$ cat config.mk
export PLATFORM = asap7
export DESIGN_NAME = async_fifo_wr_ctrl_flat
export DESIGN_NICKNAME = d
export VERILOG_FILES = /design/src/rtl/async_fifo_wr_ctrl_if.sv /design/src/rtl/async_fifo_wr_ctrl.sv /design/src/flat_wrapper.sv
export SDC_FILE = /design/constraint.sdc
export NUM_CORES = 1
export LEC_CHECK = 0
export ABC_AREA = 0
export BUFFER_PORTS_ARGS = -buffer_cell BUFx2_ASAP7_75t_R
export CAP_MARGIN = 5
export CORE_ASPECT_RATIO = 1.4
export CORE_MARGIN = 3
export CORE_UTILIZATION = 45
export CORNER = TC
export CTS_BUF_LIST = BUFx4_ASAP7_75t_R
export DETAILED_ROUTE_END_ITERATION = 7
export GPL_TIMING_DRIVEN = 0
export PLACE_DENSITY = 0.68
export SETUP_SLACK_MARGIN = 30.0
export SLEW_MARGIN = 5
export SYNTH_ARGS = -nofsm -noshare
export SYNTH_HDL_FRONTEND = slang
export SYNTH_SLANG_ARGS = --single-unit
$ cat constraint.sdc
# times in ps, capacitances in fF
create_clock -name W_CLK -period 550 [get_ports W_CLK]
set_clock_uncertainty 15 [all_clocks]
set_input_delay 27.5 -clock W_CLK [delete_from_list [all_inputs] [get_ports W_CLK]]
set_output_delay 27.5 -clock W_CLK [all_outputs]
set_load 1 [all_outputs]
$ cat src/rtl/async_fifo_wr_ctrl_if.sv
// Write-side port bundle of the async FIFO controller (W_ALMOST_FULL only with WR_CTRL_ALMOST_FULL_EN).
// master = producer / read-domain side, slave = write controller.
interface async_fifo_wr_ctrl_if #(
    parameter int AW = 3
);
    logic          W_INC;
    logic [AW:0]   r_ptr_gray;
    logic [AW-1:0] w_addr;
    logic [AW:0]   w_ptr_gray;
    logic          W_FULL;
    logic          W_OVERFLOW;
`ifdef WR_CTRL_ALMOST_FULL_EN
    logic          W_ALMOST_FULL;
`endif

    modport master (
        output W_INC,
        output r_ptr_gray,
        input  w_addr,
        input  w_ptr_gray,
        input  W_FULL,
`ifdef WR_CTRL_ALMOST_FULL_EN
        input  W_ALMOST_FULL,
`endif
        input  W_OVERFLOW
    );

    modport slave (
        input  W_INC,
        input  r_ptr_gray,
        output w_addr,
        output w_ptr_gray,
        output W_FULL,
`ifdef WR_CTRL_ALMOST_FULL_EN
        output W_ALMOST_FULL,
`endif
        output W_OVERFLOW
    );
endinterface

$ cat src/rtl/async_fifo_wr_ctrl.sv
// Async FIFO write controller: Gray write pointer, read-pointer synchronizer, registered full/sticky overflow (W_ALMOST_FULL under WR_CTRL_ALMOST_FULL_EN).
// Full rises on the filling write edge and falls SYNC_STAGES+1 edges after r_ptr_gray moves; writes while full are dropped and flagged.
module async_fifo_wr_ctrl #(
    parameter int DEPTH        = 8,
    parameter int SYNC_STAGES  = 2,
    parameter int AF_THRESHOLD = DEPTH - 2
) (
    input  logic                W_CLK,
    input  logic                W_RST,
    async_fifo_wr_ctrl_if.slave bus
);
    localparam int AW = $clog2(DEPTH);
    localparam int PW = AW + 1;

    if (DEPTH < 4 || (DEPTH & (DEPTH - 1)) != 0 || SYNC_STAGES < 2 ||
        AF_THRESHOLD < 0 || AF_THRESHOLD > DEPTH) begin : g_bad_param
        $error("async_fifo_wr_ctrl: illegal parameter combination");
    end

    logic [PW-1:0] wbin;
    logic [PW-1:0] wbin_next;
    logic [PW-1:0] wgray_next;
    logic [PW-1:0] wgray_q;
    logic [PW-1:0] rq_sync [SYNC_STAGES];
    logic [PW-1:0] rq_last;
    logic          accept;
    logic          full_q;
    logic          full_next;
    logic          ovf_q;

    assign accept     = bus.W_INC & ~full_q;
    assign wbin_next  = wbin + PW'(accept);
    assign wgray_next = wbin_next ^ (wbin_next >> 1);
    assign rq_last    = rq_sync[SYNC_STAGES-1];
    // Full when the write pointer is exactly one lap ahead: top two Gray bits inverted.
    assign full_next  = (wgray_next == {~rq_last[AW:AW-1], rq_last[AW-2:0]});

    always_ff @(posedge W_CLK) begin
        if (W_RST) begin
            wbin    <= '0;
            wgray_q <= '0;
            full_q  <= 1'b0;
            ovf_q   <= 1'b0;
            for (int i = 0; i < SYNC_STAGES; i++) begin
                rq_sync[i] <= '0;
            end
        end else begin
            wbin    <= wbin_next;
            wgray_q <= wgray_next;
            full_q  <= full_next;
            if (bus.W_INC && full_q) begin
                ovf_q <= 1'b1;
            end
            rq_sync[0] <= bus.r_ptr_gray;
            for (int i = 1; i < SYNC_STAGES; i++) begin
                rq_sync[i] <= rq_sync[i-1];
            end
        end
    end

    assign bus.w_addr     = wbin[AW-1:0];
    assign bus.w_ptr_gray = wgray_q;
    assign bus.W_FULL     = full_q;
    assign bus.W_OVERFLOW = ovf_q;

`ifdef WR_CTRL_ALMOST_FULL_EN
    logic [PW-1:0] rbin;
    logic [PW-1:0] fill;
    logic          af_q;

    // Binary bit i is the XOR of all Gray bits at or above i.
    always_comb begin
        rbin = '0;
        for (int i = 0; i < PW; i++) begin
            rbin[i] = ^(rq_last >> i);
        end
    end

    assign fill = wbin_next - rbin;

    always_ff @(posedge W_CLK) begin
        if (W_RST) begin
            af_q <= 1'b0;
        end else begin
            af_q <= (fill >= PW'(AF_THRESHOLD));
        end
    end

    assign bus.W_ALMOST_FULL = af_q;
`endif
endmodule

$ cat src/flat_wrapper.sv
// flat-port wrapper written by rule: the top's interface ports become plain ports
module async_fifo_wr_ctrl_flat 
#(
    parameter int DEPTH        = 8,
    parameter int SYNC_STAGES  = 2,
    parameter int AF_THRESHOLD = DEPTH - 2
)
  (W_CLK, W_RST, bus_W_INC, bus_r_ptr_gray, bus_w_addr, bus_w_ptr_gray, bus_W_FULL, bus_W_OVERFLOW);
  async_fifo_wr_ctrl_if #(.AW(3)) bus_i ();
  input  logic W_CLK;
  input  logic W_RST;
  input wire logic [$bits(bus_i.W_INC)-1:0] bus_W_INC;
  input wire logic [$bits(bus_i.r_ptr_gray)-1:0] bus_r_ptr_gray;
  output wire logic [$bits(bus_i.w_addr)-1:0] bus_w_addr;
  output wire logic [$bits(bus_i.w_ptr_gray)-1:0] bus_w_ptr_gray;
  output wire logic [$bits(bus_i.W_FULL)-1:0] bus_W_FULL;
  output wire logic [$bits(bus_i.W_OVERFLOW)-1:0] bus_W_OVERFLOW;
  assign bus_i.W_INC = bus_W_INC;
  assign bus_i.r_ptr_gray = bus_r_ptr_gray;
  assign bus_w_addr = bus_i.w_addr;
  assign bus_w_ptr_gray = bus_i.w_ptr_gray;
  assign bus_W_FULL = bus_i.W_FULL;
  assign bus_W_OVERFLOW = bus_i.W_OVERFLOW;
  async_fifo_wr_ctrl #(.DEPTH(DEPTH), .SYNC_STAGES(SYNC_STAGES), .AF_THRESHOLD(AF_THRESHOLD)) u_core (.W_CLK(W_CLK), .W_RST(W_RST), .bus(bus_i));
endmodule
==> out/metrics.yaml, run 1 <==
outcome: "complete, no violations"
clock_latency_ps: 50
drtIter0Drc: 4
n_antenna_cell: 0
path_clk_slew_ps: 19
syn_area_um2: 10.8
syn_nets: 87
end_kind: "register"
hold_violations: 0
yosys.area.top_type: "DFFHQNx1"
grt-ovfl-total: 0
die_w_um: 10.1
yosysMostFrequentCell: "DFFHQNx1"
hold-worst-slack_ps: 3.28
synth_top_area_share_pct: 45.8
fmax_mhz: 3890
async_reset_ff_share_pct: 0
nets: 117
netlist_top_cells_count: "17 x DFFHQNx1, 12 x INVx1, 9 x NOR2x1, 7 x AND2x2"
ioPinCount: 16
cts_buffer_depth: 2
grt_usage_pct: 2.13
setup_violations: 0
wl_um: 200
dieArea_um2: 120
start_util_pct: 48.8
cp.required_ps: 575
yosysWarnings: 1
die_y_um: 11.8
slew_headroom_pct: 80.1
rows: 20
wl_per_cell_um: 1.34
synth_area_per_cell_um2: 0.135
ant_nets: 0
grt_pass1_wl_um: 317
htree_levels: 1
ys_seq_area_share_pct: 45.8
post-cts-setup-buffers: 0
gp_congestion: 0.442
coreArea_um2: 22.2
slew_viol_final: 0
yosys-top-cells-area: "DFFHQNx1 46%, NOR2x1 7.3%, XNOR2x2 5.9%, AND2x2 5.7%, INVx1 4.9%"
peakVddDrop_mv: 1.44
drc: 0
vias: 741
synthCells: 80
syn2layout_area_growth_pct: 31.4
grt_pass1_vias: 760
cts-buffers-inserted: 3
port_buffers: 14
dpl.hpwl_um: 155
synth_seq_cells: 17
fin_util_pct: 64.1
layout-drive-gt1-share_pct: 48.6
cp-start-kind: "register"
ys_types: 22
drt-vias-per-instance: 4.97
root_buffer: "BUFx4"
synth_flop_cell: "DFFHQNx1"
min_period_ps: 257
worst_ep_arrival_time_ps: 283
maxCapViolations: 0
postCtsHoldBufs: 11
fillers: 131
cts.sinks: 17
dr.pass1.iters: 2
cts_tree: "built"
setup_tns_ps: 0
finalWorstSetupSlack_ps: 293
rsz0062_at_grt: "no"
dp_slack_ps: 291
crit_fanout: 8
powerDensity_nw_per_um2: 5230
min_path_type: "in -> reg"
grt_max_degree: 11
worstMarginPinSlew_ps: 63.7
period_share_pct: 46.8
p_leak_nw: 12.4
cts_resized: 0
crit_type: "reg -> reg"
final timing paths:
check	start	to	slack [ps]	cells after the start
max	u_core.wbin[0]	u_core.bus.W_FULL	293	5
min reg2reg	u_core.rq_sync[0][3]	u_core.rq_sync[0][7]	33	1
max reg2reg	u_core.wbin[0]	u_core.bus.W_FULL	293	5
min	bus_W_INC	u_core.bus.W_OVERFLOW	3	3
report_power, final:
group	switching (mW)	total, mW	internal (mW)
logic	0.00464	0.0108	0.00613
registers	0.00142	0.0398	0.0384
clock network	0.0107	0.0238	0.0131
total	0.0168	0.0744	0.0576
cells by family after synthesis:
group | share of synthesized area, %
AND/OR/NAND/NOR | 29.4
XOR/XNOR | 5.93
buffers and inverters | 8.22
flip-flops | 45.8
AO/OA/AOI/OAI | 10.6
cell type report:
cell class | count | area [um2] | share of cell area (%)
multi-input combinational | 47 | 4.97 | 35.0
tap | 40 | 1.17 | 8.21
buffer | 2 | 0.204 | 1.44
sequential | 17 | 4.96 | 34.9
inverter | 14 | 0.685 | 4.82
clock buffer | 4 | 0.408 | 2.87
timing repair buffer | 25 | 1.82 | 12.8
layout by cell type, fill, tap and decap left out, types with 2 or more instances in the layout:
| cell | synthesis | routed |
|---|---|---|
| AND2x2 | 7 | 7 |
| AND3x1 | 3 | 3 |
| AND4x1 | 3 | 3 |
| AND5x1 | 4 | 4 |
| AO21x1 | 2 | 2 |
| AOI21x1 | 2 | 2 |
| BUFx2 | 0 | 25 |
| BUFx4 | 0 | 4 |
| DFFHQNx1 | 17 | 17 |
| INVx1 | 12 | 12 |
| NOR2x1 | 9 | 9 |
| OA21x2 | 4 | 4 |
| OR3x1 | 2 | 2 |
| OR4x1 | 2 | 2 |
| XNOR2x2 | 4 | 4 |
metal layers:
layer / share of wire [%] / up-vias / track usage [%] / wire length [um]
M6: 0 / 0 / 0 / 0
M3: 52 / 32 / 4.46 / 104
M7: 0 / - / 0 / 0
M4: 12 / 10 / 1.78 / 23
M2: 31 / 376 / 3.26 / 61
M5: 5.0 / 0 / 0.954 / 10
M1: - / 323 / - / -
metrics by stage:
stage,instance area (um2),std cells,power (mW)
4_1_cts,14.2,149,0.0748
6_report,14.2,149,0.0744
3_5_place_dp,13.0,134,0.0507
5_1_grt,14.2,149,0.0764
2_1_floorplan,10.8,80,0.0483
3_3_place_gp,13.0,134,0.0506
sequential cells by signal, summed over array words and instances, names as in the netlist:
signal / cells
u_core.bus.W_OVERFLOW: 1
u_core.bus.w_ptr_gray: 3
u_core.rq_sync: 8
u_core.bus.W_FULL: 1
u_core.wbin: 4
critical path, cell delays in order, from the launching register on:
cell,delay [ps]
DFFHQNx1,75
INVx4,15
AND4x2,50
AND5x1,46
OR4x1,19
OA211x2,25
(Power assumes the default switching activity.)
==> run 2, diff against run 1 <==
ABC_AREA = 1   (was 0)
PLACE_DENSITY = 0.7   (was 0.68)
clock period = 210 ps   (was 550 ps; I/O delays follow)
==> run 2 against run 1 <==
The flow now finishes with violations (setup timing). Cell area grew 31%. Combinational power rose to 4.4 times the previous value. Non-clock buffer count up 27. Final cell count rose by 29%. Register-to-register slack got worse by 310 ps. Power rose to 2.9 times the previous value. Count of clock-buffer cells in the layout unchanged. Critical path depth grew 2. Sequential share of layout area shrank 8.2 points. Global-route usage up 0.54 points. Via count rose by 23%.
==> out/metrics.yaml, run 2 <==
outcome: "complete, but fails checks"
violations: "setup timing"
synth_seq_cells: 17
route.m4.wl_um: 22
crit_path_frequent_cell: "AOI21x1"
grt-ovfl-total: 0
gp_congestion: 0.457
synth_flop_cell: "DFFHQNx1"
wl_m3_um: 148
clock_latency_ps: 52
nets: 156
synth_top_area_share_pct: 40.4
drt-m2-wl_um: 77
crit_fanout: 4
setup_violations: 3
async_reset_ff_share_pct: 0
dpl.hpwl_um: 179
coreArea_um2: 26.0
cp.required_ps: 236
path_clk_slew_ps: 21
yosys.area.top_type: "DFFHQNx1"
drt-vias-per-instance: 4.73
min_path_type: "in -> reg"
hold_violations: 0
period_share_pct: 107
power_mw: 0.215
maxCapViolations: 0
grt_pass1_vias: 962
ant_nets: 0
grt_usage_pct: 2.68
wl_per_cell_um: 1.35
final_cell_area_um2: 18.6
synth_area_per_cell_um2: 0.129
slew_viol_final: 0
cts_buffer_depth: 2
fmax_mhz: 4460
powerDensity_nw_per_um2: 11500
r2r_cells: 7
largest_register_ffs: 8
root_buffer: "BUFx4"
die_y_um: 12.2
worst_ep_arrival_time_ps: 250
r2r-end: "u_core.bus.W_FULL"
yosys-top-cells-area: "DFFHQNx1 40%, AOI21x1 9.5%, NOR2x1 7.8%, OAI21x1 5.7%, INVx1 5.0%"
hold_start: "W_RST"
layout-drive-gt1-share_pct: 50.0
netlist_top_cells_count: "17 x DFFHQNx1, 14 x INVx1, 11 x NOR2x1, 10 x AOI21x1, 7 x NAND2x1"
drtIter0Drc: 12
rsz0062_at_grt: "yes"
grt_max_degree: 11
end_kind: "register"
synthCells: 95
syn_nets: 102
start_util_pct: 47.2
worst_path_max_delay_cell: "DFFHQNx2"
yosysWarnings: 1
path_cells: "NAND2x2 > NOR2x2 > AOI21x1 > NAND2x1 > AOI21x1 > NOR2x1 > NOR3x1"
yosysMostFrequentCell: "DFFHQNx1"
cp-start-kind: "register"
crit_type: "reg -> reg"
min_period_ps: 224
r2r_slack_ps: -14
holdPathEnd: "u_core.bus.w_ptr_gray[0]"
syn2layout_area_growth_pct: 51.9
r2r-start: "u_core.bus.W_FULL"
grt_pass1_wl_um: 431
final_common_cell: "BUFx2"
p_leak_nw: 18.6
ys_types: 21
placed_cell_area_um2: 14.7
final_cell_mix: "29 x BUFx2, 16 x BUFx3, 16 x DFFHQNx1"
top_register: "u_core.rq_sync"
cts_tree: "built"
cts.sinks: 17
rows: 22
peakVddDrop_mv: 6.43
n_antenna_cell: 0
die_w_um: 10.4
port_buffers: 14
ioPinCount: 16
slew_headroom_pct: 86.5
dieArea_um2: 127
cts-buffers-inserted: 3
htree_levels: 1
drc: 0
worstMarginPinSlew_ps: 43.3
wl_um: 259
vias: 909
finalWorstSetupSlack_ps: -14.1
ys_seq_area_share_pct: 40.4
dr.pass1.iters: 3
crit_path_max_incr_delay_ps: 68
setup_tns_ps: -19.7
holdPathStages: 6
syn_area_um2: 12.3
==> run 2: changes by cell type in the layout (fill, tap and decap cells not counted), sizes merged, moves of 3 or more <==
cell   before  now
NOR3        0    3
AND5        4    0
AOI21       2   10
NOR2        9   12
INV        14   18
OR3         3    0
NAND2       1    8
BUF        31   58
OA21        4    1
OAI21       0    6
XNOR2       4    0
AND4        4    0
==> run 2: final cells by class <==
cell class	count	area, um2
Timing Repair Buffer	49	4.30
Buffer	5	0.525
Multi-Input combinational cell	55	6.18
Clock buffer	4	0.408
Inverter	18	0.977
Sequential cell	17	4.97
Fill cell	125	7.33
Tap cell	44	1.28
==> run 2: kinds of logic after synthesis <==
| logic type | share of synthesized area, % |
|---|---|
| AO/OA/AOI/OAI | 20.3 |
| AND/OR/NAND/NOR | 28.5 |
| flip-flops | 40.4 |
| buffers and inverters | 10.8 |
==> run 2: through the flow <==
stage	setup WS [ps]	cells	hold slack (ps)	utilization, %
2_1_floorplan	-26.3	95	2.54	-
3_3_place_gp	-37.5	153	19.4	56.6
3_5_place_dp	-39.0	153	19.6	56.6
4_1_cts	-14.9	186	1.82	69.5
5_1_grt	-21.0	192	6.69	71.8
6_report	-14.1	192	3.86	71.8
==> run 2: worst max-delay path by stage <==
| stage | to | slack, ps | cells after the start | startpoint |
|---|---|---|---|---|
| after detailed placement | u_core.bus.W_FULL | -39 | 7 | u_core.bus.W_FULL |
| after global placement | u_core.bus.W_FULL | -37 | 7 | u_core.bus.W_FULL |
| after global routing | u_core.bus.W_FULL | -21 | 7 | u_core.bus.W_FULL |
| final | u_core.bus.W_FULL | -14 | 7 | u_core.bus.W_FULL |
| after CTS | u_core.bus.W_FULL | -15 | 7 | u_core.bus.W_FULL |
| after floorplan | u_core.bus.W_FULL | -26 | 7 | u_core.bus.W_FULL |
==> run 2: worst max-delay path, delay by kind of cell, from the launching register on <==
family / cells / cell delay [ps]
flip-flops: 1 / 68
AND/OR/NAND/NOR: 5 / 91
AO/OA/AOI/OAI: 2 / 37
==> run 2: repair_timing <==
action | CTS | global route
setup buffers | 12 | 6
gates resized for setup | 17 | 1
hold buffers | 17 | 0
pin swaps | 5 | 6
hold endpoints to repair | 12 | 0
endpoints found under the setup margin | 12 | 12
==> run 2: power breakdown <==
part	switching, mW	leakage, nW	internal, mW
clock	0.0308	0.477	0.0343
combinational	0.0236	14.2	0.0244
sequential	0.00207	3.86	0.0996
==> run 2: routing by layer <==
layer  part of all wire (%)  up-vias  GRT usage (%)
M1                        -      396              -
M2                       30      472           4.01
M3                       57       27           5.97
M4                      8.5       14           1.75
M5                      4.2        0           1.29
M6                        0        0              0
M7                        0        -              0
==> run 3, diff against run 2 <==
PLACE_DENSITY = 0.67   (was 0.7)
clock period = 280 ps   (was 210 ps; I/O delays follow)
==> run 3 against run 2 <==
The flow now finishes without violations. Register-to-register slack improved by 61 ps. Non-clock buffer count shrank 20. Fmax down 4.1%. Count of clock-buffer cells in the layout stayed put. Wire length fell by 11%. Final cell count fell by 10%. Utilization fell by 9.4 points. Sequential power down 25%. Cell area is 13% lower. Critical path depth grew 1. Sequential share of layout area increased by 4.0 points. Setup slack gained 61 ps. Critical path type unchanged. Critical endpoint unchanged.
==> out/metrics.yaml, run 3 (synthesis results as in run 2) <==
ant_nets: 0
cts.sinks: 17
highest_layer: "M5"
r2r-end: "u_core.bus.W_FULL"
grt_pass1_wl_um: 388
worstMarginPinSlew_ps: 58.9
drt-vias-per-instance: 4.61
dieArea_um2: 127
finalWorstSetupSlack_ps: 46.4
die_y_um: 12.2
maxCapViolations: 0
die_w_um: 10.4
final_cell_mix: "29 x BUFx2, 16 x DFFHQNx1, 14 x INVx1"
drt-m2-wl_um: 79
vias: 793
ioPinCount: 16
dpl.hpwl_um: 181
min_path_type: "in -> reg"
route.m4.wl_um: 32
grt-ovfl-total: 0
gp_congestion: 0.460
htree_levels: 1
crit_path_max_incr_delay_ps: 50
fmax_mhz: 4280
clock_latency_ps: 50
grt_usage_pct: 2.40
internal-power_mw: 0.113
hold_start: "bus_r_ptr_gray[3]"
grt_pass1_vias: 866
multiInputGateArea_um2: 5.99
period_share_pct: 83.4
crit_type: "reg -> reg"
crit_fanout: 7
final_common_cell: "BUFx2"
dr.pass1.iters: 2
port_buffers: 14
dp_slack_ps: 15.4
cp.required_ps: 303
drtIter0Drc: 11
path_clk_slew_ps: 20
peakVddDrop_mv: 4.11
powerDensity_nw_per_um2: 9350
drc: 0
worst_path_max_delay_cell: "DFFHQNx1"
worst_ep_arrival_time_ps: 257
wl_um: 230
path_cells: "BUFx3 > NOR2x1 > INVx1 > NOR2x1 > NAND2x1 > AOI21x1 > NOR2x1 > NOR3x1"
cp-start-kind: "register"
switchingPower_mw: 0.0387
largest_register_ffs: 8
setup_violations: 0
holdPathEnd: "u_core.rq_sync[0][3]"
cts_tree: "built"
nets: 136
n_antenna_cell: 0
min_period_ps: 234
r2r_cells: 8
rows: 22
seq_power_share_pct: 50.4
swShare_pct: 25.5
slew_headroom_pct: 81.6
hold_violations: 0
p_leak_nw: 13.6
top_register: "u_core.rq_sync"
start_util_pct: 47.2
crit_family: "simple AND/OR/NAND/NOR gates"
wl_m3_um: 109
outcome: "complete, no violations"
p_comb_share_pct: 18.1
layout-drive-gt1-share_pct: 40.6
slew_viol_final: 0
coreArea_um2: 26.0
pwr-share-clk_pct: 31.6
fillers: 156
root_buffer: "BUFx4"
worst-path-buf-inv: 2
end_kind: "register"
cts-buffers-inserted: 3
syn2layout_area_growth_pct: 32.0
wl_per_cell_um: 1.34
crit_path_frequent_cell: "NOR2x1"
holdPathStages: 4
cts_buffer_depth: 2
final-seq-area_um2: 4.97
r2r-start: "u_core.wbin[1]"
r2r_slack_ps: 46
setup_tns_ps: 0
grt_max_degree: 11
rsz0062_at_grt: "no"
==> run 3: cell types whose count changed in the layout (fill, tap and decap cells not counted), sizes merged <==
cell  change
BUF      -20
==> run 3: per-layer routing <==
layer / GRT usage, % / up-vias
M7: 0 / -
M1: - / 357
M5: 1.04 / 0
M2: 3.98 / 403
M6: 0 / 0
M3: 4.77 / 27
M4: 2.03 / 6
==> run 3: tightest hold or removal path: cells and delay by family <==
family                 cells  cell delay [ps]
buffers and inverters      3               48
and+or+nand+nor            1               19
==> run 3: how the worst max path moves through the flow <==
stage,start,to,depth (start not counted)
2_1_floorplan,u_core.bus.W_FULL,u_core.bus.W_FULL,7
3_3_place_gp,u_core.bus.W_FULL,u_core.bus.W_FULL,7
3_5_place_dp,u_core.bus.W_FULL,u_core.bus.W_FULL,7
4_1_cts,u_core.bus.W_FULL,u_core.bus.W_FULL,8
5_1_grt,u_core.wbin[1],u_core.bus.W_FULL,8
6_report,u_core.wbin[1],u_core.bus.W_FULL,8
==> run 3: what timing repair did <==
item	CTS	global route
hold buffers	12	0
gates resized for setup	1	0
setup buffers	2	1
hold endpoints to repair	12	0
endpoints found under the setup margin	1	1
pin swaps	1	0
==> run 3: layout make-up <==
type                            count  area share, %
Inverter                           18           5.40
Buffer                              5           2.79
Sequential cell                    17           30.7
Clock buffer                        4           2.52
Multi-Input combinational cell     55           37.0
Timing Repair Buffer               29           13.7
Tap cell                           44           7.92
==> run 3: power by group through the flow <==
stage | registers [mW] | clock network (mW) | logic, mW
3_3_place_gp | 0.0791 | 0 | 0.0237
2_1_floorplan | 0.0790 | 0 | 0.0188
5_1_grt | 0.0764 | 0.0511 | 0.0291
4_1_cts | 0.0764 | 0.0484 | 0.0277
3_5_place_dp | 0.0791 | 0 | 0.0240
6_report | 0.0763 | 0.0478 | 0.0274
==> run 3: metrics by stage <==
step	total power [mW]	hold WS (ps)	area, um2	utilization [%]	instances
2_1_floorplan	0.0978	6.04	12.3	-	95
3_3_place_gp	0.103	22.9	14.6	56.1	153
3_5_place_dp	0.103	23.1	14.6	56.1	153
4_1_cts	0.153	0.166	16.1	62.0	171
5_1_grt	0.157	0.118	16.2	62.3	172
6_report	0.151	0.864	16.2	62.3	172
